===== src/rtl/run_detector.sv =====
// run_detector
//   Tracks the length of the current run of identical bits on a serial input
//   and flags runs that reach RUN_LEN. Depending on i_mode it looks for runs
//   of 1s, runs of 0s, runs of either value, or nothing.
//
// Ports
//   i_clk       system clock; all state changes on the rising edge
//   i_rst       synchronous reset, active-high; priority over i_clear
//   i_x         serial data bit, sampled every rising edge
//   i_mode      00 runs of 1, 01 runs of 0, 10 either value, 11 disabled
//   i_clear     synchronous restart of run tracking; o_det_cnt is kept
//   o_z         level: qualifying run length >= RUN_LEN
//   o_z_pulse   one cycle when a qualifying run length first reaches RUN_LEN
//   o_run_val   bit value of the current run
//   o_run_cnt   length of the current run, saturating at 2^CNT_W-1
//   o_det_cnt   number of o_z_pulse events since reset, wrapping
//
// All outputs are registered; there is no combinational path from i_x.

module run_detector #(
    parameter int unsigned RUN_LEN = 3,
    parameter int unsigned CNT_W   = 4,
    parameter int unsigned DET_W   = 8
) (
    input  logic             i_clk,
    input  logic             i_rst,
    input  logic             i_x,
    input  logic [1:0]       i_mode,
    input  logic             i_clear,
    output logic             o_z,
    output logic             o_z_pulse,
    output logic             o_run_val,
    output logic [CNT_W-1:0] o_run_cnt,
    output logic [DET_W-1:0] o_det_cnt
);

    typedef enum logic [1:0] {
        StIdle = 2'b00,
        StRun1 = 2'b01,
        StRun0 = 2'b10
    } state_e;

    localparam logic [CNT_W-1:0] RunLenC = CNT_W'(RUN_LEN);
    localparam logic [CNT_W-1:0] CntMax  = {CNT_W{1'b1}};
    localparam logic [CNT_W-1:0] CntOne  = {{(CNT_W-1){1'b0}}, 1'b1};

    state_e           r_state,   w_state_d;
    logic [CNT_W-1:0] r_run_cnt, w_run_cnt_d;
    logic             r_run_val, w_run_val_d;
    logic             r_z,       w_z_d;
    logic             r_z_pulse, w_z_pulse_d;
    logic [DET_W-1:0] r_det_cnt, w_det_cnt_d;
    logic             w_advance;  // count incremented or restarted on this edge
    logic             w_qual;

    always_ff @(posedge i_clk) begin
        if (i_rst) begin
            r_state   <= StIdle;
            r_run_cnt <= '0;
            r_run_val <= 1'b0;
            r_z       <= 1'b0;
            r_z_pulse <= 1'b0;
            r_det_cnt <= '0;
        end else begin
            r_state   <= w_state_d;
            r_run_cnt <= w_run_cnt_d;
            r_run_val <= w_run_val_d;
            r_z       <= w_z_d;
            r_z_pulse <= w_z_pulse_d;
            r_det_cnt <= w_det_cnt_d;
        end
    end

    // Run tracking
    always_comb begin
        w_state_d   = r_state;
        w_run_cnt_d = r_run_cnt;
        w_run_val_d = r_run_val;
        w_advance   = 1'b0;

        if (i_clear) begin
            // Sample on this edge is discarded; run_val is left as it was.
            w_state_d   = StIdle;
            w_run_cnt_d = '0;
        end else begin
            unique case (r_state)
                StRun1, StRun0: begin
                    if (i_x == (r_state == StRun1)) begin
                        // Saturated runs hold without advancing, so no re-pulse.
                        if (r_run_cnt != CntMax) begin
                            w_run_cnt_d = r_run_cnt + CntOne;
                            w_advance   = 1'b1;
                        end
                    end else begin
                        w_run_cnt_d = CntOne;
                        w_run_val_d = i_x;
                        w_state_d   = i_x ? StRun1 : StRun0;
                        w_advance   = 1'b1;
                    end
                end
                default: begin
                    w_run_cnt_d = CntOne;
                    w_run_val_d = i_x;
                    w_state_d   = i_x ? StRun1 : StRun0;
                    w_advance   = 1'b1;
                end
            endcase
        end
    end

    // Qualification on next-state values
    always_comb begin
        w_qual = 1'b0;
        unique case (i_mode)
            2'b00:   w_qual = w_run_val_d;
            2'b01:   w_qual = ~w_run_val_d;
            2'b10:   w_qual = 1'b1;
            default: w_qual = 1'b0;
        endcase
    end

    always_comb begin
        w_z_d       = 1'b0;
        w_z_pulse_d = 1'b0;
        if (!i_clear) begin
            w_z_d       = w_qual && (w_run_cnt_d >= RunLenC);
            w_z_pulse_d = w_qual && (w_run_cnt_d == RunLenC) && w_advance;
        end
        w_det_cnt_d = r_det_cnt + {{(DET_W-1){1'b0}}, w_z_pulse_d};
    end

    assign o_z       = r_z;
    assign o_z_pulse = r_z_pulse;
    assign o_run_val = r_run_val;
    assign o_run_cnt = r_run_cnt;
    assign o_det_cnt = r_det_cnt;

endmodule


===== config.mk =====
export PLATFORM = ihp-sg13g2
export DESIGN_NAME = run_detector
export DESIGN_NICKNAME = d
export VERILOG_FILES = /design/src/rtl/run_detector.sv
export SDC_FILE = /design/constraint.sdc
export NUM_CORES = 1
export LEC_CHECK = 0
export ABC_AREA = 1
export BUFFER_PORTS_ARGS = -buffer_cell sg13g2_buf_4
export CELL_PAD_IN_SITES_DETAIL_PLACEMENT = 0
export CELL_PAD_IN_SITES_GLOBAL_PLACEMENT = 1
export CORE_MARGIN = 25
export CORE_UTILIZATION = 35
export DETAILED_ROUTE_END_ITERATION = 16
export PLACE_DENSITY_LB_ADDON = 0.15
export SYNTH_ARGS = -nofsm -noshare
export SYNTH_HDL_FRONTEND = slang
export SYNTH_SLANG_ARGS = --single-unit

===== constraint.sdc =====
create_clock -name i_clk -period 1.6 [get_ports i_clk]
set_input_delay 0.32 -clock i_clk [delete_from_list [all_inputs] [get_ports i_clk]]
set_output_delay 0.32 -clock i_clk [all_outputs]
set_load 0.02 [all_outputs]

After elaboration in Yosys (flattened, before gate mapping)
Cells that the tools add are included.
{ "totals": {"reg_bits": 17, "in_bits": 6, "out_inout_bits": 15, "word_cells": 40} }
{ "classes": {"add_sub_neg": 2, "n_lt_le_gt_ge": 1, "n_eq_ne": 8, "mux": 16, "n_bitwise": 1, "n_reduce_logical": 6} }
{ "op_table": {"columns": ["cell", "count"], "rows": [
  ["4-bit two-way mux", 4],
  ["8-bit by 1-bit adder with 8-bit output", 1],
  ["1-bit two-way mux", 8],
  ["2-bit two-way mux", 3],
  ["4-bit by 1-bit adder with 4-bit output (second input constant)", 1],
  ["2-bit by 1-bit == test with 1-bit output (second input constant)", 2],
  ["2-bit == test (second input constant)", 2],
  ["4-bit by 2-bit == test with 1-bit output (second input constant)", 1],
  ["4-bit by 2-bit greater-or-equal comparator with 1-bit output (second input constant)", 1],
  ["4-bit inequality test (second input constant)", 1],
  ["2-bit OR reduction", 2],
  ["1-bit logical AND", 3],
  ["1-bit case mux with 3 select lines", 1],
  ["2-bit zero test", 1],
  ["2-bit inequality test (second input constant)", 1],
  ["1-bit == test", 1],
  ["1-bit inverter", 1]
]} }

Depth between registers and ports, before layout
Gate-level depths: netlist of run 1.
{ "logic_depth": {"word_depth": 11, "depth_mapped": 13, "mapped_depth_nobuf": 13} }

Worst setup path before layout of run 1
OpenSTA, ideal clock, no wires.
{ "synth_timing": {"kind": "register to register", "start": "register r_run_cnt[0] (netlist: o_run_cnt[0])", "end": "register r_det_cnt[7] (netlist: o_det_cnt[7])", "setup_ns": 0.119, "arrival_ns": 1.349, "t_required_ns": 1.481, "path_slack_ns": 0.132, "path_stages_with_launch": 12, "path_buffers": 0, "period_less_slack_ns": 1.468, "path_cell_list": "dfrbpq_1 nand2_2 nor2_2 nand2_2 nand2_1 nand3_1 nor2_2 nand4_1 nor4_2 nand3_1 nand2b_1 nor2b_2"} }
{ "synth_between": {"elab_chain_cells": 10, "elab_cells_between_ends": 15, "classes_between": "add/sub: 2; eq/ne: 2; mux: 9; reduce/logical: 2"} }
{ "synth_rtl": {"columns": ["element", "line", "source"], "rows": [
  ["start, declared", "48", "logic [CNT_W-1:0] r_run_cnt, w_run_cnt_d;"],
  ["start signal, assigned", "66", "r_run_cnt <= w_run_cnt_d;"],
  ["4-bit by 1-bit adder with 4-bit output / 4-bit inequality test (equally long branches)", "91, 90", null],
  ["4-bit two-way mux", "90", "if (r_run_cnt != CntMax) begin"],
  ["4-bit two-way mux", "88", "if (i_x == (r_state == StRun1)) begin"],
  ["4-bit two-way mux", "86", "unique case (r_state)"],
  ["4-bit two-way mux", "81", "if (i_clear) begin"],
  ["4-bit by 2-bit == test with 1-bit output", "127", "w_z_pulse_d = w_qual && (w_run_cnt_d == RunLenC) && w_advance;"],
  ["1-bit logical AND", "127", null],
  ["1-bit logical AND *", "127", null],
  ["1-bit two-way mux *", "125", "if (!i_clear) begin"],
  ["8-bit by 1-bit adder with 8-bit output *", "129", "w_det_cnt_d = r_det_cnt + {{(DET_W-1){1'b0}}, w_z_pulse_d};"],
  ["end signal, assigned", "70", "r_det_cnt <= w_det_cnt_d;"],
  ["end, declared", "52", "logic [DET_W-1:0] r_det_cnt, w_det_cnt_d;"]
]} }
Every way passes the cells marked *; elsewhere a longest branch is shown, timed or not.
A chain may end at the register's enable or synchronous reset.

Final worst setup path of run 1
{ "layout_timing": {"start": "register r_run_cnt[1] (netlist: o_run_cnt[1])", "end": "register r_det_cnt[6] (netlist: o_det_cnt[6])"} }
The elaborated chain is that of the path after synthesis.

==> flow_summary.html, run 1 <==
<table>
<tr><th>Metric</th><th>Value</th></tr>
<tr><th colspan="2">GRT</th></tr>
<tr><td>Grt ovf</td><td>0</td></tr>
<tr><td>Largest net degree at the start of global routing</td><td>7</td></tr>
<tr><td>Number of antenna violations at the first check in global routing</td><td>0</td></tr>
<tr><td>Via count of the first global-routing pass</td><td>728</td></tr>
<tr><td>Total routing usage reported by global routing</td><td>around 3%</td></tr>
<tr><td>Wire length of the first global-routing pass</td><td>between 4000 and 5000 um</td></tr>
<tr><th colspan="2">Cells and area</th></tr>
<tr><td>Share of final-layout standard cells stronger than drive strength 1</td><td>27.21%</td></tr>
<tr><td>Count of antenna diodes in the layout</td><td>0</td></tr>
<tr><td>Post-layout util</td><td>48.30%</td></tr>
<tr><td>Fill cell instance count of the final layout</td><td>265</td></tr>
<tr><td>Net count, final</td><td>approximately 150</td></tr>
<tr><td>Number of standard cells in the layout, taps in and fillers out</td><td>147</td></tr>
<tr><td>Sequential cell area</td><td>834.6 um2</td></tr>
<tr><td>Relative area change from synthesis to final layout</td><td>32.98%</td></tr>
<tr><td>Area of all placed cells without fillers</td><td>2041 um2</td></tr>
<tr><td>Area of the multi-input gates</td><td>602.4 um2</td></tr>
<tr><th colspan="2">Floorplan</th></tr>
<tr><td>Number of rows in the core area</td><td>17</td></tr>
<tr><td>Vertical die dimension</td><td>approximately 120 um</td></tr>
<tr><td>TAP cells</td><td>0</td></tr>
<tr><td>Die area</td><td>13,510 um2</td></tr>
<tr><td>Placeable Area</td><td>4226 um2</td></tr>
<tr><td>Initial core utilization</td><td>36.32%</td></tr>
<tr><td>I/O pins</td><td>21</td></tr>
<tr><td>Die boundary width</td><td>116.2 um</td></tr>
<tr><th colspan="2">Place</th></tr>
<tr><td>Dpl cells</td><td>139</td></tr>
<tr><td>Routability Congestion</td><td>around 0.47</td></tr>
<tr><td>Buffers added on ports</td><td>20</td></tr>
<tr><td>Post-DP HPWL</td><td>2185 um</td></tr>
<tr><td>Dpl cell area</td><td>1978 um2</td></tr>
<tr><th colspan="2">Timing</th></tr>
<tr><td>Tightest Pin Transition</td><td>~0.17 ns</td></tr>
<tr><td>Post-layout min period</td><td>1.441 ns</td></tr>
<tr><td>Setup repair after global routing missed its margin</td><td>false</td></tr>
<tr><td>Peak Freq</td><td>693.9 MHz</td></tr>
<tr><td>Pins over their fanout limit</td><td>0</td></tr>
<tr><td>Post-Route Hold Slack</td><td>0.2648 ns</td></tr>
<tr><td>Number of setup violations in the final report</td><td>0</td></tr>
<tr><td>Final Hold Violating Endpoints</td><td>0</td></tr>
<tr><td>Worst relative slew slack</td><td>between 90% and 100%</td></tr>
<tr><td>Ratio of final minimum period to clock period</td><td>90.07%</td></tr>
<tr><td>Final setup skew</td><td>just under 0.008 ns</td></tr>
<tr><td>Final Max Tran Viols</td><td>0</td></tr>
<tr><th colspan="2">Logic synthesis</th></tr>
<tr><td>Fraction of post-synthesis cell area in the top cell type by area</td><td>54.26%</td></tr>
<tr><td>Leading cell type by number of instances after synthesis</td><td>dfrbpq_1</td></tr>
<tr><td>Netlist area before placement</td><td>approximately 1500 um2</td></tr>
<tr><td>Synth Warn #</td><td>1</td></tr>
<tr><td>Commonest cells in the synthesized netlist</td><td>dfrbpq_1 (17), inv_1 (13), nor2_1 (13)</td></tr>
<tr><td>Yosys cell types</td><td>24</td></tr>
<tr><td>Cells taking the most area after synthesis</td><td>dfrbpq_1 (54%), nor2_1 (6.1%), nor3_1 (4.7%)</td></tr>
<tr><td>Number of standard cells after synthesis</td><td>98</td></tr>
<tr><td>Yosys top cell by area</td><td>dfrbpq_1</td></tr>
<tr><td>Post-synthesis sequential area ratio</td><td>54.26%</td></tr>
<tr><td>Dominant register cell in the synthesized netlist</td><td>dfrbpq_1</td></tr>
<tr><td>Post-synthesis sequential element count</td><td>17</td></tr>
<tr><td>Average instance area after synthesis</td><td>15.66 um2</td></tr>
<tr><th colspan="2">Detailed routing</th></tr>
<tr><td>Routed wirelength normalized by instance count</td><td>18.40 um</td></tr>
<tr><td>DRT antenna net count</td><td>0</td></tr>
<tr><td>WL Metal3</td><td>1245 um</td></tr>
<tr><td>Metal2 wire length</td><td>1429 um</td></tr>
<tr><td>Number of iterations in the first detailed-routing pass</td><td>4</td></tr>
<tr><td>First-iteration detailed-routing DRC count</td><td>33</td></tr>
<tr><td>Post-detailed-route DRC marker count</td><td>0</td></tr>
<tr><td>Metal4 routed wirelength</td><td>between 30 and 40 um</td></tr>
<tr><td>Vias post-DR</td><td>705</td></tr>
<tr><td>Wire length after detailed routing</td><td>2705 um</td></tr>
<tr><td>Per-cell via count in the routed design</td><td>4.796</td></tr>
<tr><th colspan="2">Clock tree</th></tr>
<tr><td>CTS tree</td><td>done</td></tr>
<tr><td>Post-CTS Setup Repair Bufs</td><td>0</td></tr>
<tr><td>Root buf cell</td><td>buf_2</td></tr>
<tr><td>Maximum clock insertion buffer count</td><td>2</td></tr>
<tr><td>Clock buffer count from CTS</td><td>5</td></tr>
<tr><td>Number of sinks handled by clock tree synthesis</td><td>17</td></tr>
<tr><td>Depth of the CTS H-tree</td><td>2</td></tr>
<tr><td>Clock-pin slew of the registers on the worst-case setup and hold paths</td><td>about 0.060 ns</td></tr>
<tr><td>CTS Hold Bufs</td><td>0</td></tr>
<tr><td>Number of gates given a new drive strength after cts</td><td>0</td></tr>
<tr><td>Clock latency of the later-clocked register in the worst-skew pair</td><td>0.19 ns</td></tr>
<tr><th colspan="2">Critical path</th></tr>
<tr><td>Data required time at the worst endpoint</td><td>1.67 ns</td></tr>
<tr><td>Data arrival, critical path</td><td>1.51 ns</td></tr>
<tr><td>Category of the critical setup timing path</td><td>flop to flop</td></tr>
<tr><td>Count of cells along the worst register-to-register path</td><td>13</td></tr>
<tr><td>Critical Path Start Type</td><td>flop</td></tr>
<tr><td>Kind of end point of the critical path</td><td>flop</td></tr>
<tr><td>Worst setup path startpoint</td><td>o_run_cnt[1]$_SDFF_PP0_</td></tr>
<tr><td>Worst flop-to-flop path startpoint</td><td>o_run_cnt[1]$_SDFF_PP0_</td></tr>
<tr><td>Critical register-to-register path endpoint</td><td>o_det_cnt[6]$_SDFF_PP0_</td></tr>
<tr><td>Flop2flop setup slack</td><td>0.16 ns</td></tr>
<tr><td>Worst Setup EP</td><td>o_det_cnt[6]$_SDFF_PP0_</td></tr>
<tr><td>Largest fanout on the critical path</td><td>4</td></tr>
<tr><th colspan="2">Flow run</th></tr>
<tr><td>Maximum capacitance violations</td><td>0</td></tr>
<tr><th colspan="2">Pwr</th></tr>
<tr><td>Leakage dissipation</td><td>145.5 nW</td></tr>
<tr><td>Worst VDD drop</td><td>a little under 5 mV</td></tr>
<tr><td>Power per unit of standard cell area</td><td>389.5 nW/um2</td></tr>
<tr><td>Total Power</td><td>0.7951 mW</td></tr>
<tr><th colspan="2">Run status</th></tr>
<tr><td>Outcome</td><td>finished clean</td></tr>
<tr><th colspan="2">Hold path</th></tr>
<tr><td>Type of the worst min-delay path</td><td>primary input to flop</td></tr>
</table>
power breakdown:
part	switching [mW]	internal (mW)
Combinational	0.0263	0.0180
Sequential	0.00315	0.578
Clock	0.102	0.0678
registers in the layout (all words and copies together) (netlist names):
signal     cells
o_det_cnt      8
o_run_cnt      4
o_run_val      1
o_z            1
o_z_pulse      1
r_state        2
per-stage QoR:
step | worst slack, ns | TNS [ns]
global placement | -0.0001389 | -0.0001389
detailed placement | 0.003843 | 0
CTS | 0.08063 | 0
floorplan | 0.1322 | 0
finish | 0.1589 | 0
global route | 0.002576 | 0
cell families after synthesis:
family                    after synthesis  share of synthesized area [%]
buffers and inverters                  16                          6.028
and+or+nand+nor                        58                          34.99
AOI/OAI and AO/OA                       5                          3.310
xor gates and xnor gates                1                         0.9456
other                                   1                         0.4728
DFF                                    17                          54.26
layout by cell type (no fill, tap or decap), types with 5 or more instances in the layout:
cell      Yosys  layout
nand2_2       6       6
nand3_1       6       6
nor2_1       13      13
buf_2         0       5
buf_1         1       6
tiehi         1      17
nor3_1        8       8
inv_1        13      16
buf_4         0      20
dfrbpq_1     17      16
nand2_1       9       9
layout make-up:
type	instances	area share, %
flip-flops and latches	17	40.89
multi-input cells	64	29.51
repair buffers	26	16.36
tie cells	17	6.044
inverters	15	4.178
clock buffers	5	2.222
clock inverters	3	0.8000
per-layer routing:
metal	GRT usage [%]	vias to the layer above	share of wire, %
Metal5	0	-	0
Metal4	0	0	1.1
Metal3	5.044	10	46
Metal2	7.407	286	53
Metal1	-	409	-
how the worst min path moves through the flow:
stage / start / cells after the start / endpoint
2_1_floorplan: o_det_cnt[1]$_SDFF_PP0_ / 2 / o_det_cnt[1]$_SDFF_PP0_
4_1_cts: i_x / 2 / r_state[1]$_SDFFE_PP0P_
3_3_place_gp: o_det_cnt[3]$_SDFF_PP0_ / 2 / o_det_cnt[3]$_SDFF_PP0_
6_report: i_x / 2 / r_state[1]$_SDFFE_PP0P_
3_5_place_dp: o_det_cnt[2]$_SDFF_PP0_ / 2 / o_det_cnt[2]$_SDFF_PP0_
5_1_grt: i_x / 2 / r_state[1]$_SDFFE_PP0P_
worst max-delay path, stage by stage (launching register included):
cell and delay [ns]:
dfrbpq_1 0.24, nand2_2 0.07, nor2_2 0.07, nand2_2 0.05
nand2_1 0.05, nand3_1 0.13, nor2_2 0.08, nand4_1 0.14
buf_1 0.13, nor3_2 0.08, nand2_1 0.06, nor2b_1 0.09
o21ai_1 0.08, nor2b_1 0.05
Note: power is estimated with default switching activity, not from simulation.
==> inputs of run 2 (changes only) <==
--- a/config.mk
+++ b/config.mk
@@ -9,9 +9,9 @@
 export BUFFER_PORTS_ARGS = -buffer_cell sg13g2_buf_4
 export CELL_PAD_IN_SITES_DETAIL_PLACEMENT = 0
 export CELL_PAD_IN_SITES_GLOBAL_PLACEMENT = 1
-export CORE_MARGIN = 25
-export CORE_UTILIZATION = 35
+export CORE_AREA = 25 25 88 91
 export DETAILED_ROUTE_END_ITERATION = 16
+export DIE_AREA = 0 0 113 116
 export PLACE_DENSITY_LB_ADDON = 0.15
 export SYNTH_ARGS = -nofsm -noshare
 export SYNTH_HDL_FRONTEND = slang
==> flow_summary.html, run 2 (synthesized netlist as in run 1, its figures left out) <==
<table>
<tr><th>Metric</th><th>Value</th></tr>
<tr><th colspan="2">GRT</th></tr>
<tr><td>Via count of the first global-routing pass</td><td>744 (was 728)</td></tr>
<tr><td>Number of antenna violations at the first check in global routing</td><td>0 (unchanged)</td></tr>
<tr><td>Wire length of the first global-routing pass</td><td>4435 um (was 4348 um)</td></tr>
<tr><td>Largest net degree at the start of global routing</td><td>9 (was 7)</td></tr>
<tr><td>Total routing usage reported by global routing</td><td>3.217% (was 3.047%)</td></tr>
<tr><td>Grt ovf</td><td>0 (unchanged)</td></tr>
<tr><th colspan="2">Timing</th></tr>
<tr><td>Peak Freq</td><td>686.2 MHz (was 693.9 MHz)</td></tr>
<tr><td>Final Hold Violating Endpoints</td><td>0 (unchanged)</td></tr>
<tr><td>Final Max Tran Viols</td><td>0 (unchanged)</td></tr>
<tr><td>Total negative slack for setup checks</td><td>0 ns (unchanged)</td></tr>
<tr><td>Number of setup violations in the final report</td><td>0 (unchanged)</td></tr>
<tr><td>Post-layout min period</td><td>1.457 ns (was 1.441 ns)</td></tr>
<tr><td>Ratio of final minimum period to clock period</td><td>91.08% (was 90.07%)</td></tr>
<tr><td>Final setup skew</td><td>0.009607 ns (was 0.007694 ns)</td></tr>
<tr><td>Setup repair after global routing missed its margin</td><td>false (unchanged)</td></tr>
<tr><td>Pins over their fanout limit</td><td>0 (unchanged)</td></tr>
<tr><td>Worst relative slew slack</td><td>92.88% (was 93.14%)</td></tr>
<tr><td>Tightest Pin Transition</td><td>0.1784 ns (was 0.1720 ns)</td></tr>
<tr><th colspan="2">Floorplan</th></tr>
<tr><td>Initial core utilization</td><td>38.28% (was 36.32%)</td></tr>
<tr><td>Die boundary width</td><td>113 um (was 116.2 um)</td></tr>
<tr><td>Die area</td><td>13,110 um2 (was 13,510 um2)</td></tr>
<tr><td>Number of rows in the core area</td><td>17 (unchanged)</td></tr>
<tr><td>Placeable Area</td><td>4010 um2 (was 4226 um2)</td></tr>
<tr><td>Vertical die dimension</td><td>116 um (was 116.2 um)</td></tr>
<tr><td>I/O pins</td><td>21 (unchanged)</td></tr>
<tr><td>TAP cells</td><td>0 (unchanged)</td></tr>
<tr><th colspan="2">Place</th></tr>
<tr><td>Routability Congestion</td><td>0.4926 (was 0.4657)</td></tr>
<tr><td>Post-DP HPWL</td><td>2162 um (was 2185 um)</td></tr>
<tr><td>Dpl cell area</td><td>1978 um2 (unchanged)</td></tr>
<tr><td>Dpl cells</td><td>139 (unchanged)</td></tr>
<tr><td>Buffers added on ports</td><td>20 (unchanged)</td></tr>
<tr><th colspan="2">Clock tree</th></tr>
<tr><td>CTS tree</td><td>done (unchanged)</td></tr>
<tr><td>Clock buffer count from CTS</td><td>5 (unchanged)</td></tr>
<tr><td>Clock-pin slew of the registers on the worst-case setup and hold paths</td><td>0.06 ns (about the same)</td></tr>
<tr><td>Clock latency of the later-clocked register in the worst-skew pair</td><td>0.20 ns (was 0.19 ns)</td></tr>
<tr><td>Root buf cell</td><td>buf_2 (unchanged)</td></tr>
<tr><td>Number of sinks handled by clock tree synthesis</td><td>17 (unchanged)</td></tr>
<tr><td>Depth of the CTS H-tree</td><td>2 (unchanged)</td></tr>
<tr><td>Maximum clock insertion buffer count</td><td>2 (unchanged)</td></tr>
<tr><th colspan="2">Cells and area</th></tr>
<tr><td>Max reg flops</td><td>8 (unchanged)</td></tr>
<tr><td>Most frequent standard cell in the layout excluding fill and tap cells</td><td>buf_4 (unchanged)</td></tr>
<tr><td>Relative area change from synthesis to final layout</td><td>33.69% (was 32.98%)</td></tr>
<tr><td>Count of antenna diodes in the layout</td><td>0 (unchanged)</td></tr>
<tr><td>Net count, final</td><td>153 (was 152)</td></tr>
<tr><td>Area of all placed cells without fillers</td><td>2052 um2 (was 2041 um2)</td></tr>
<tr><td>Fill cell instance count of the final layout</td><td>248 (was 265)</td></tr>
<tr><td>Number of standard cells in the layout, taps in and fillers out</td><td>148 (was 147)</td></tr>
<tr><td>Share of final-layout standard cells stronger than drive strength 1</td><td>28.38% (was 27.21%)</td></tr>
<tr><td>Leading cell types in the layout, fill and taps excluded</td><td>buf_4 (20), tiehi (17), inv_1 (16) (was buf_4 (20), tiehi (17), inv_1 (16), dfrbpq_1 (16), nor2_1 (13))</td></tr>
<tr><td>Post-layout util</td><td>51.18% (was 48.30%)</td></tr>
<tr><th colspan="2">Hold path</th></tr>
<tr><td>Worst Hold Depth</td><td>2 (unchanged)</td></tr>
<tr><td>Destination of the worst hold path</td><td>r_state[1]$_SDFFE_PP0P_ (unchanged)</td></tr>
<tr><td>Worst hold path startpoint</td><td>i_x (unchanged)</td></tr>
<tr><td>Type of the worst min-delay path</td><td>primary input to flop (unchanged)</td></tr>
<tr><th colspan="2">Flow run</th></tr>
<tr><td>Maximum capacitance violations</td><td>0 (unchanged)</td></tr>
<tr><th colspan="2">Pwr</th></tr>
<tr><td>Total Power</td><td>0.7959 mW (was 0.7951 mW)</td></tr>
<tr><td>Clock power share</td><td>21.4% (about the same)</td></tr>
<tr><td>Comb power frac</td><td>5.6% (about the same)</td></tr>
<tr><td>Sw frac</td><td>16.56% (was 16.53%)</td></tr>
<tr><td>Share of power burned in registers</td><td>73.0% (was 73.1%)</td></tr>
<tr><td>Worst VDD drop</td><td>2.542 mV (was 4.856 mV)</td></tr>
<tr><td>Power per unit of standard cell area</td><td>387.9 nW/um2 (was 389.5 nW/um2)</td></tr>
<tr><td>Switching power total</td><td>0.1318 mW (was 0.1314 mW)</td></tr>
<tr><td>Int Power</td><td>0.6640 mW (was 0.6636 mW)</td></tr>
<tr><td>Leakage dissipation</td><td>129.5 nW (was 145.5 nW)</td></tr>
<tr><th colspan="2">Run status</th></tr>
<tr><td>Outcome</td><td>finished clean (unchanged)</td></tr>
<tr><th colspan="2">Critical path</th></tr>
<tr><td>Largest fanout on the critical path</td><td>4 (unchanged)</td></tr>
<tr><td>Data arrival, critical path</td><td>1.53 ns (was 1.51 ns)</td></tr>
<tr><td>Worst flop-to-flop path startpoint</td><td>o_run_cnt[1]$_SDFF_PP0_ (unchanged)</td></tr>
<tr><td>Data required time at the worst endpoint</td><td>1.67 ns (about the same)</td></tr>
<tr><td>Critical Path Start Type</td><td>flop (unchanged)</td></tr>
<tr><td>Count of cells along the worst register-to-register path</td><td>13 (unchanged)</td></tr>
<tr><td>Critical register-to-register path endpoint</td><td>o_det_cnt[6]$_SDFF_PP0_ (unchanged)</td></tr>
<tr><td>Flop2flop setup slack</td><td>0.14 ns (was 0.16 ns)</td></tr>
<tr><td>Worst setup path startpoint</td><td>o_run_cnt[1]$_SDFF_PP0_ (unchanged)</td></tr>
<tr><td>Category of the critical setup timing path</td><td>flop to flop (unchanged)</td></tr>
<tr><td>Kind of end point of the critical path</td><td>flop (unchanged)</td></tr>
<tr><th colspan="2">Detailed routing</th></tr>
<tr><td>Number of iterations in the first detailed-routing pass</td><td>4 (unchanged)</td></tr>
<tr><td>Routed wirelength normalized by instance count</td><td>18.29 um (was 18.40 um)</td></tr>
<tr><td>Metal2 wire length</td><td>1428 um (was 1429 um)</td></tr>
<tr><td>First-iteration detailed-routing DRC count</td><td>45 (was 33)</td></tr>
<tr><td>Per-cell via count in the routed design</td><td>4.770 (was 4.796)</td></tr>
<tr><td>Wire length after detailed routing</td><td>2707 um (was 2705 um)</td></tr>
<tr><td>WL Metal3</td><td>1266 um (was 1245 um)</td></tr>
<tr><td>Metal4 routed wirelength</td><td>12 um (was 31 um)</td></tr>
<tr><td>DRT antenna net count</td><td>0 (unchanged)</td></tr>
<tr><td>Vias post-DR</td><td>706 (was 705)</td></tr>
<tr><td>Post-detailed-route DRC marker count</td><td>0 (unchanged)</td></tr>
</table>
-- run 2: changes by cell type in the layout (fill, tap and decap cells not counted) --
cell	delta
buf_2	+1
dfrbpq_1	-1
dfrbpq_2	+1
-- run 2: power groups by stage --
stage | Sequential, mW | Clock (mW) | Combinational, mW
after floorplan | 0.592 | 0 | 0.0233
after global placement | 0.590 | 0 | 0.0438
after detailed placement | 0.590 | 0 | 0.0443
after CTS | 0.579 | 0.181 | 0.0444
after global routing | 0.579 | 0.203 | 0.0512
final | 0.581 | 0.171 | 0.0443
-- run 2: worst max-delay path, cell delays in order, from the launching register on --
cell and delay (ns):
dfrbpq_1 0.24, nand2_2 0.07, nor2_2 0.07, nand2_2 0.06, nand2_1 0.06, nand3_1 0.13
nor2_2 0.08, nand4_1 0.15, buf_2 0.13, nor3_2 0.08, nand2_1 0.06, nor2b_1 0.09
o21ai_1 0.08, nor2b_1 0.05
-- run 2: through the flow --
stage	setup slack [ns]	hold WS, ns
after detailed placement	0.001635	0.3097
final	0.1427	0.2645
after global placement	0.03172	0.3139
after floorplan	0.1322	0.3516
after CTS	0.1126	0.2558
after global routing	0.006801	0.2359
-- run 2: final cells by class --
| cell class | instances | area (um2) | share of cell area [%] |
|---|---|---|---|
| Tie cell | 17 | 123.4 | 6.012 |
| Clock buffer | 5 | 45.36 | 2.210 |
| Sequential cell | 17 | 836.4 | 40.76 |
| Timing Repair Buffer | 27 | 342.9 | 16.71 |
| Inverter | 15 | 85.28 | 4.156 |
| Clock inverter | 3 | 16.33 | 0.7958 |
| Multi-Input combinational cell | 64 | 602.4 | 29.35 |
-- run 2: repair_timing --
item,CTS,global route
gates resized for setup,0,3
setup buffers,0,1
hold buffers,0,0
endpoints found under the setup margin,0,1
-- run 2: worst max-delay path by stage --
stage	endpoint	slack, ns	cells past startpoint
after floorplan	o_det_cnt[7]$_SDFF_PP0_	0.13	11
after global placement	o_det_cnt[6]$_SDFF_PP0_	0.03	14
after detailed placement	o_det_cnt[6]$_SDFF_PP0_	0.002	14
after CTS	o_det_cnt[6]$_SDFF_PP0_	0.11	13
after global routing	o_det_cnt[6]$_SDFF_PP0_	0.007	13
final	o_det_cnt[6]$_SDFF_PP0_	0.14	13
-- run 2: metal layers --
layer   GRT usage [%]  part of all wire, %  up-vias
Metal3          5.739                   47        4
Metal1              -                    -      412
Metal5              0                    0        -
Metal4              0                 0.44        0
Metal2          7.243                   53      290
==> inputs of run 3 (changes only) <==
--- a/config.mk
+++ b/config.mk
@@ -8,10 +8,11 @@
 export ABC_AREA = 1
 export BUFFER_PORTS_ARGS = -buffer_cell sg13g2_buf_4
 export CELL_PAD_IN_SITES_DETAIL_PLACEMENT = 0
-export CELL_PAD_IN_SITES_GLOBAL_PLACEMENT = 1
-export CORE_AREA = 25 25 88 91
+export CELL_PAD_IN_SITES_GLOBAL_PLACEMENT = 2
+export CORE_MARGIN = 25
+export CORE_UTILIZATION = 34
+export CTS_CLUSTER_SIZE = 8
 export DETAILED_ROUTE_END_ITERATION = 16
-export DIE_AREA = 0 0 113 116
 export PLACE_DENSITY_LB_ADDON = 0.15
 export SYNTH_ARGS = -nofsm -noshare
 export SYNTH_HDL_FRONTEND = slang
==> flow_summary.html, run 3 (synthesized netlist as in run 1, its figures left out) <==
<table>
<tr><th>Metric</th><th>Value</th></tr>
<tr><th colspan="2">Detailed routing</th></tr>
<tr><td>Wire length after detailed routing</td><td>2811 um (was 2707 um)</td></tr>
<tr><td>Number of iterations in the first detailed-routing pass</td><td>4 (unchanged)</td></tr>
<tr><td>Post-detailed-route DRC marker count</td><td>0 (unchanged)</td></tr>
<tr><td>DRT antenna net count</td><td>0 (unchanged)</td></tr>
<tr><td>Routed wirelength normalized by instance count</td><td>18.02 um (was 18.29 um)</td></tr>
<tr><td>Per-cell via count in the routed design</td><td>4.667 (was 4.770)</td></tr>
<tr><td>Vias post-DR</td><td>728 (was 706)</td></tr>
<tr><td>First-iteration detailed-routing DRC count</td><td>27 (was 45)</td></tr>
<tr><th colspan="2">Floorplan</th></tr>
<tr><td>TAP cells</td><td>0 (unchanged)</td></tr>
<tr><td>Die boundary width</td><td>117.2 um (was 113 um)</td></tr>
<tr><td>Initial core utilization</td><td>35.80% (was 38.28%)</td></tr>
<tr><td>Placeable Area</td><td>4287 um2 (was 4010 um2)</td></tr>
<tr><td>Vertical die dimension</td><td>117.2 um (was 116 um)</td></tr>
<tr><td>Die area</td><td>13,730 um2 (was 13,110 um2)</td></tr>
<tr><td>I/O pins</td><td>21 (unchanged)</td></tr>
<tr><td>Number of rows in the core area</td><td>17 (unchanged)</td></tr>
<tr><th colspan="2">Hold path</th></tr>
<tr><td>Destination of the worst hold path</td><td>r_state[1]$_SDFFE_PP0P_ (unchanged)</td></tr>
<tr><td>Worst hold path startpoint</td><td>i_x (unchanged)</td></tr>
<tr><td>Type of the worst min-delay path</td><td>primary input to flop (unchanged)</td></tr>
<tr><td>Worst Hold Depth</td><td>2 (unchanged)</td></tr>
<tr><th colspan="2">Clock tree</th></tr>
<tr><td>Depth of the CTS H-tree</td><td>2 (unchanged)</td></tr>
<tr><td>Maximum clock insertion buffer count</td><td>2 (unchanged)</td></tr>
<tr><td>Number of sinks handled by clock tree synthesis</td><td>17 (unchanged)</td></tr>
<tr><td>Clock latency of the later-clocked register in the worst-skew pair</td><td>0.18 ns (was 0.20 ns)</td></tr>
<tr><td>CTS tree</td><td>done (unchanged)</td></tr>
<tr><td>Clock buffer count from CTS</td><td>5 (unchanged)</td></tr>
<tr><td>Clock-pin slew of the registers on the worst-case setup and hold paths</td><td>0.06 ns (about the same)</td></tr>
<tr><td>Root buf cell</td><td>buf_2 (unchanged)</td></tr>
<tr><th colspan="2">Critical path</th></tr>
<tr><td>Data required time at the worst endpoint</td><td>1.67 ns (about the same)</td></tr>
<tr><td>Cell chain of the critical path</td><td>buf_4 -&gt; inv_1 -&gt; nand3_1 -&gt; nand2_1 -&gt; nand4_1 -&gt; nand2_1 -&gt; nand4_1 -&gt; buf_4 -&gt; nor4_2 -&gt; nand3_1 -&gt; nand2b_1 -&gt; nor2b_2 (was nand2_2 -&gt; nor2_2 -&gt; nand2_2 -&gt; nand2_1 -&gt; nand3_1 -&gt; nor2_2 -&gt; nand4_1 -&gt; buf_2 -&gt; nor3_2 -&gt; nand2_1 -&gt; nor2b_1 -&gt; o21ai_1 -&gt; nor2b_1)</td></tr>
<tr><td>Critical register-to-register path endpoint</td><td>o_det_cnt[7]$_SDFF_PP0_ (was o_det_cnt[6]$_SDFF_PP0_)</td></tr>
<tr><td>Worst flop-to-flop path startpoint</td><td>o_run_cnt[0]$_SDFF_PP0_ (was o_run_cnt[1]$_SDFF_PP0_)</td></tr>
<tr><td>Worst path bufs/invs</td><td>3 (was 1)</td></tr>
<tr><td>Category of the critical setup timing path</td><td>primary input to flop (was flop to flop)</td></tr>
<tr><td>Data arrival, critical path</td><td>1.50 ns (was 1.53 ns)</td></tr>
<tr><td>Largest fanout on the critical path</td><td>4 (unchanged)</td></tr>
<tr><td>Dominant delay contributor by cell family on the critical path</td><td>simple AND/OR/NAND/NOR gates (unchanged)</td></tr>
<tr><td>Worst stage delay on the critical path</td><td>0.15 ns (was 0.24 ns)</td></tr>
<tr><td>Flop2flop setup slack</td><td>0.17 ns (was 0.14 ns)</td></tr>
<tr><td>Critical Path Start Type</td><td>primary input (was flop)</td></tr>
<tr><td>Slowest cell on the critical path</td><td>nor4_2 (was dfrbpq_1)</td></tr>
<tr><td>Count of cells along the worst register-to-register path</td><td>12 (was 13)</td></tr>
<tr><td>Kind of end point of the critical path</td><td>flop (unchanged)</td></tr>
<tr><th colspan="2">GRT</th></tr>
<tr><td>Largest net degree at the start of global routing</td><td>8 (was 9)</td></tr>
<tr><td>Via count of the first global-routing pass</td><td>728 (was 744)</td></tr>
<tr><td>Total routing usage reported by global routing</td><td>3.013% (was 3.217%)</td></tr>
<tr><td>Number of antenna violations at the first check in global routing</td><td>0 (unchanged)</td></tr>
<tr><td>Wire length of the first global-routing pass</td><td>4456 um (was 4435 um)</td></tr>
<tr><td>Grt ovf</td><td>0 (unchanged)</td></tr>
<tr><th colspan="2">Timing</th></tr>
<tr><td>Final setup slack of the worst path</td><td>0.1666 ns (was 0.1427 ns)</td></tr>
<tr><td>Setup repair after global routing missed its margin</td><td>true (was false)</td></tr>
<tr><td>Number of setup violations in the final report</td><td>0 (unchanged)</td></tr>
<tr><td>Final Hold Violating Endpoints</td><td>0 (unchanged)</td></tr>
<tr><td>Final Max Tran Viols</td><td>0 (unchanged)</td></tr>
<tr><td>Final setup skew</td><td>0.005003 ns (was 0.009607 ns)</td></tr>
<tr><td>Post-Route Hold Slack</td><td>0.2713 ns (was 0.2645 ns)</td></tr>
<tr><td>Ratio of final minimum period to clock period</td><td>89.59% (was 91.08%)</td></tr>
<tr><td>Tightest Pin Transition</td><td>0.1501 ns (was 0.1784 ns)</td></tr>
<tr><td>Peak Freq</td><td>697.7 MHz (was 686.2 MHz)</td></tr>
<tr><td>Post-layout min period</td><td>1.433 ns (was 1.457 ns)</td></tr>
<tr><td>Worst relative slew slack</td><td>94.01% (was 92.88%)</td></tr>
<tr><td>Pins over their fanout limit</td><td>0 (unchanged)</td></tr>
<tr><th colspan="2">Cells and area</th></tr>
<tr><td>Max reg flops</td><td>8 (unchanged)</td></tr>
<tr><td>Net count, final</td><td>161 (was 153)</td></tr>
<tr><td>Count of antenna diodes in the layout</td><td>0 (unchanged)</td></tr>
<tr><td>Fill cell instance count of the final layout</td><td>261 (was 248)</td></tr>
<tr><td>Sequential cell area</td><td>841.9 um2 (was 836.4 um2)</td></tr>
<tr><td>Area of the multi-input gates</td><td>606.0 um2 (was 602.4 um2)</td></tr>
<tr><td>Leading cell types in the layout, fill and taps excluded</td><td>buf_4 (21), tiehi (17), inv_1 (16) (was buf_4 (20), tiehi (17), inv_1 (16))</td></tr>
<tr><td>Relative area change from synthesis to final layout</td><td>38.42% (was 33.69%)</td></tr>
<tr><td>Share of final-layout standard cells stronger than drive strength 1</td><td>29.49% (was 28.38%)</td></tr>
<tr><td>Area of all placed cells without fillers</td><td>2125 um2 (was 2052 um2)</td></tr>
<tr><td>Most frequent standard cell in the layout excluding fill and tap cells</td><td>buf_4 (unchanged)</td></tr>
<tr><th colspan="2">Place</th></tr>
<tr><td>Buffers added on ports</td><td>20 (unchanged)</td></tr>
<tr><td>Routability Congestion</td><td>0.4970 (was 0.4926)</td></tr>
<tr><td>Dpl ws</td><td>-0.0007335 ns (was 0.001635 ns)</td></tr>
<tr><td>Dpl cell area</td><td>1970 um2 (was 1978 um2)</td></tr>
<tr><td>Post-DP HPWL</td><td>2224 um (was 2162 um)</td></tr>
<tr><th colspan="2">Pwr</th></tr>
<tr><td>Leakage dissipation</td><td>143.0 nW (was 129.5 nW)</td></tr>
<tr><td>Worst VDD drop</td><td>2.818 mV (was 2.542 mV)</td></tr>
<tr><td>Power per unit of standard cell area</td><td>376.2 nW/um2 (was 387.9 nW/um2)</td></tr>
<tr><th colspan="2">Run status</th></tr>
<tr><td>Outcome</td><td>finished clean (unchanged)</td></tr>
<tr><th colspan="2">Flow run</th></tr>
<tr><td>Maximum capacitance violations</td><td>0 (unchanged)</td></tr>
</table>
run 3: cell types whose count changed in the layout (fill, tap and decap cells not counted):
cell	delta
dfrbpq_2	+3
nand2_1	-1
buf_2	-1
dfrbpq_1	-3
buf_1	+8
nand2_2	+1
buf_4	+1
run 3: stage by stage:
step / power (mW) / TNS (ns) / utilization (%) / cells
floorplan: 0.6152 / 0 / - / 114
global placement: 0.6330 / 0 / 45.96 / 137
detailed placement: 0.6335 / -0.0007335 / 45.96 / 137
CTS: 0.8005 / 0 / 47.40 / 145
global route: 0.8332 / -0.002782 / 49.56 / 156
finish: 0.7993 / 0 / 49.56 / 156
run 3: report_power, final:
group | internal (mW) | switching (mW)
sequential | 0.579 | 0.00274
combinational | 0.0211 | 0.0285
clock | 0.0678 | 0.100
run 3: cell type report:
cell class	instances	share of cell area, %
Clock buffer	5	2.135
Clock inverter	3	0.7686
Inverter	15	4.014
Multi-Input combinational cell	64	28.52
Sequential cell	17	39.62
Tie cell	17	5.807
Timing Repair Buffer	35	19.13
run 3: worst max path at each step:
stage,slack (ns),cells past startpoint,to,from
3_3_place_gp,0.02,13,o_det_cnt[7]$_SDFF_PP0_,i_x
3_5_place_dp,-0.0007,13,o_det_cnt[7]$_SDFF_PP0_,i_x
5_1_grt,-0.003,13,o_det_cnt[7]$_SDFF_PP0_,r_state[0]$_SDFFE_PP0P_
4_1_cts,0.08,12,o_det_cnt[7]$_SDFF_PP0_,o_run_cnt[0]$_SDFF_PP0_
2_1_floorplan,0.13,11,o_det_cnt[7]$_SDFF_PP0_,o_run_cnt[0]$_SDFF_PP0_
6_report,0.17,12,o_det_cnt[7]$_SDFF_PP0_,i_x
run 3: what timing repair did:
item,4_1_cts,5_1_grt
setup buffers,0,11
hold endpoints to repair,0,0
setup endpoints to repair,0,3
resized for setup,0,6
hold buffers,0,0
run 3: per-layer routing:
layer / track usage [%] / up-vias / wire length [um]
Metal3: 5.310 / 2 / 1348
Metal4: 0 / 0 / 7
Metal2: 6.904 / 300 / 1455
Metal1: - / 426 / -
Metal5: 0 / - / 0
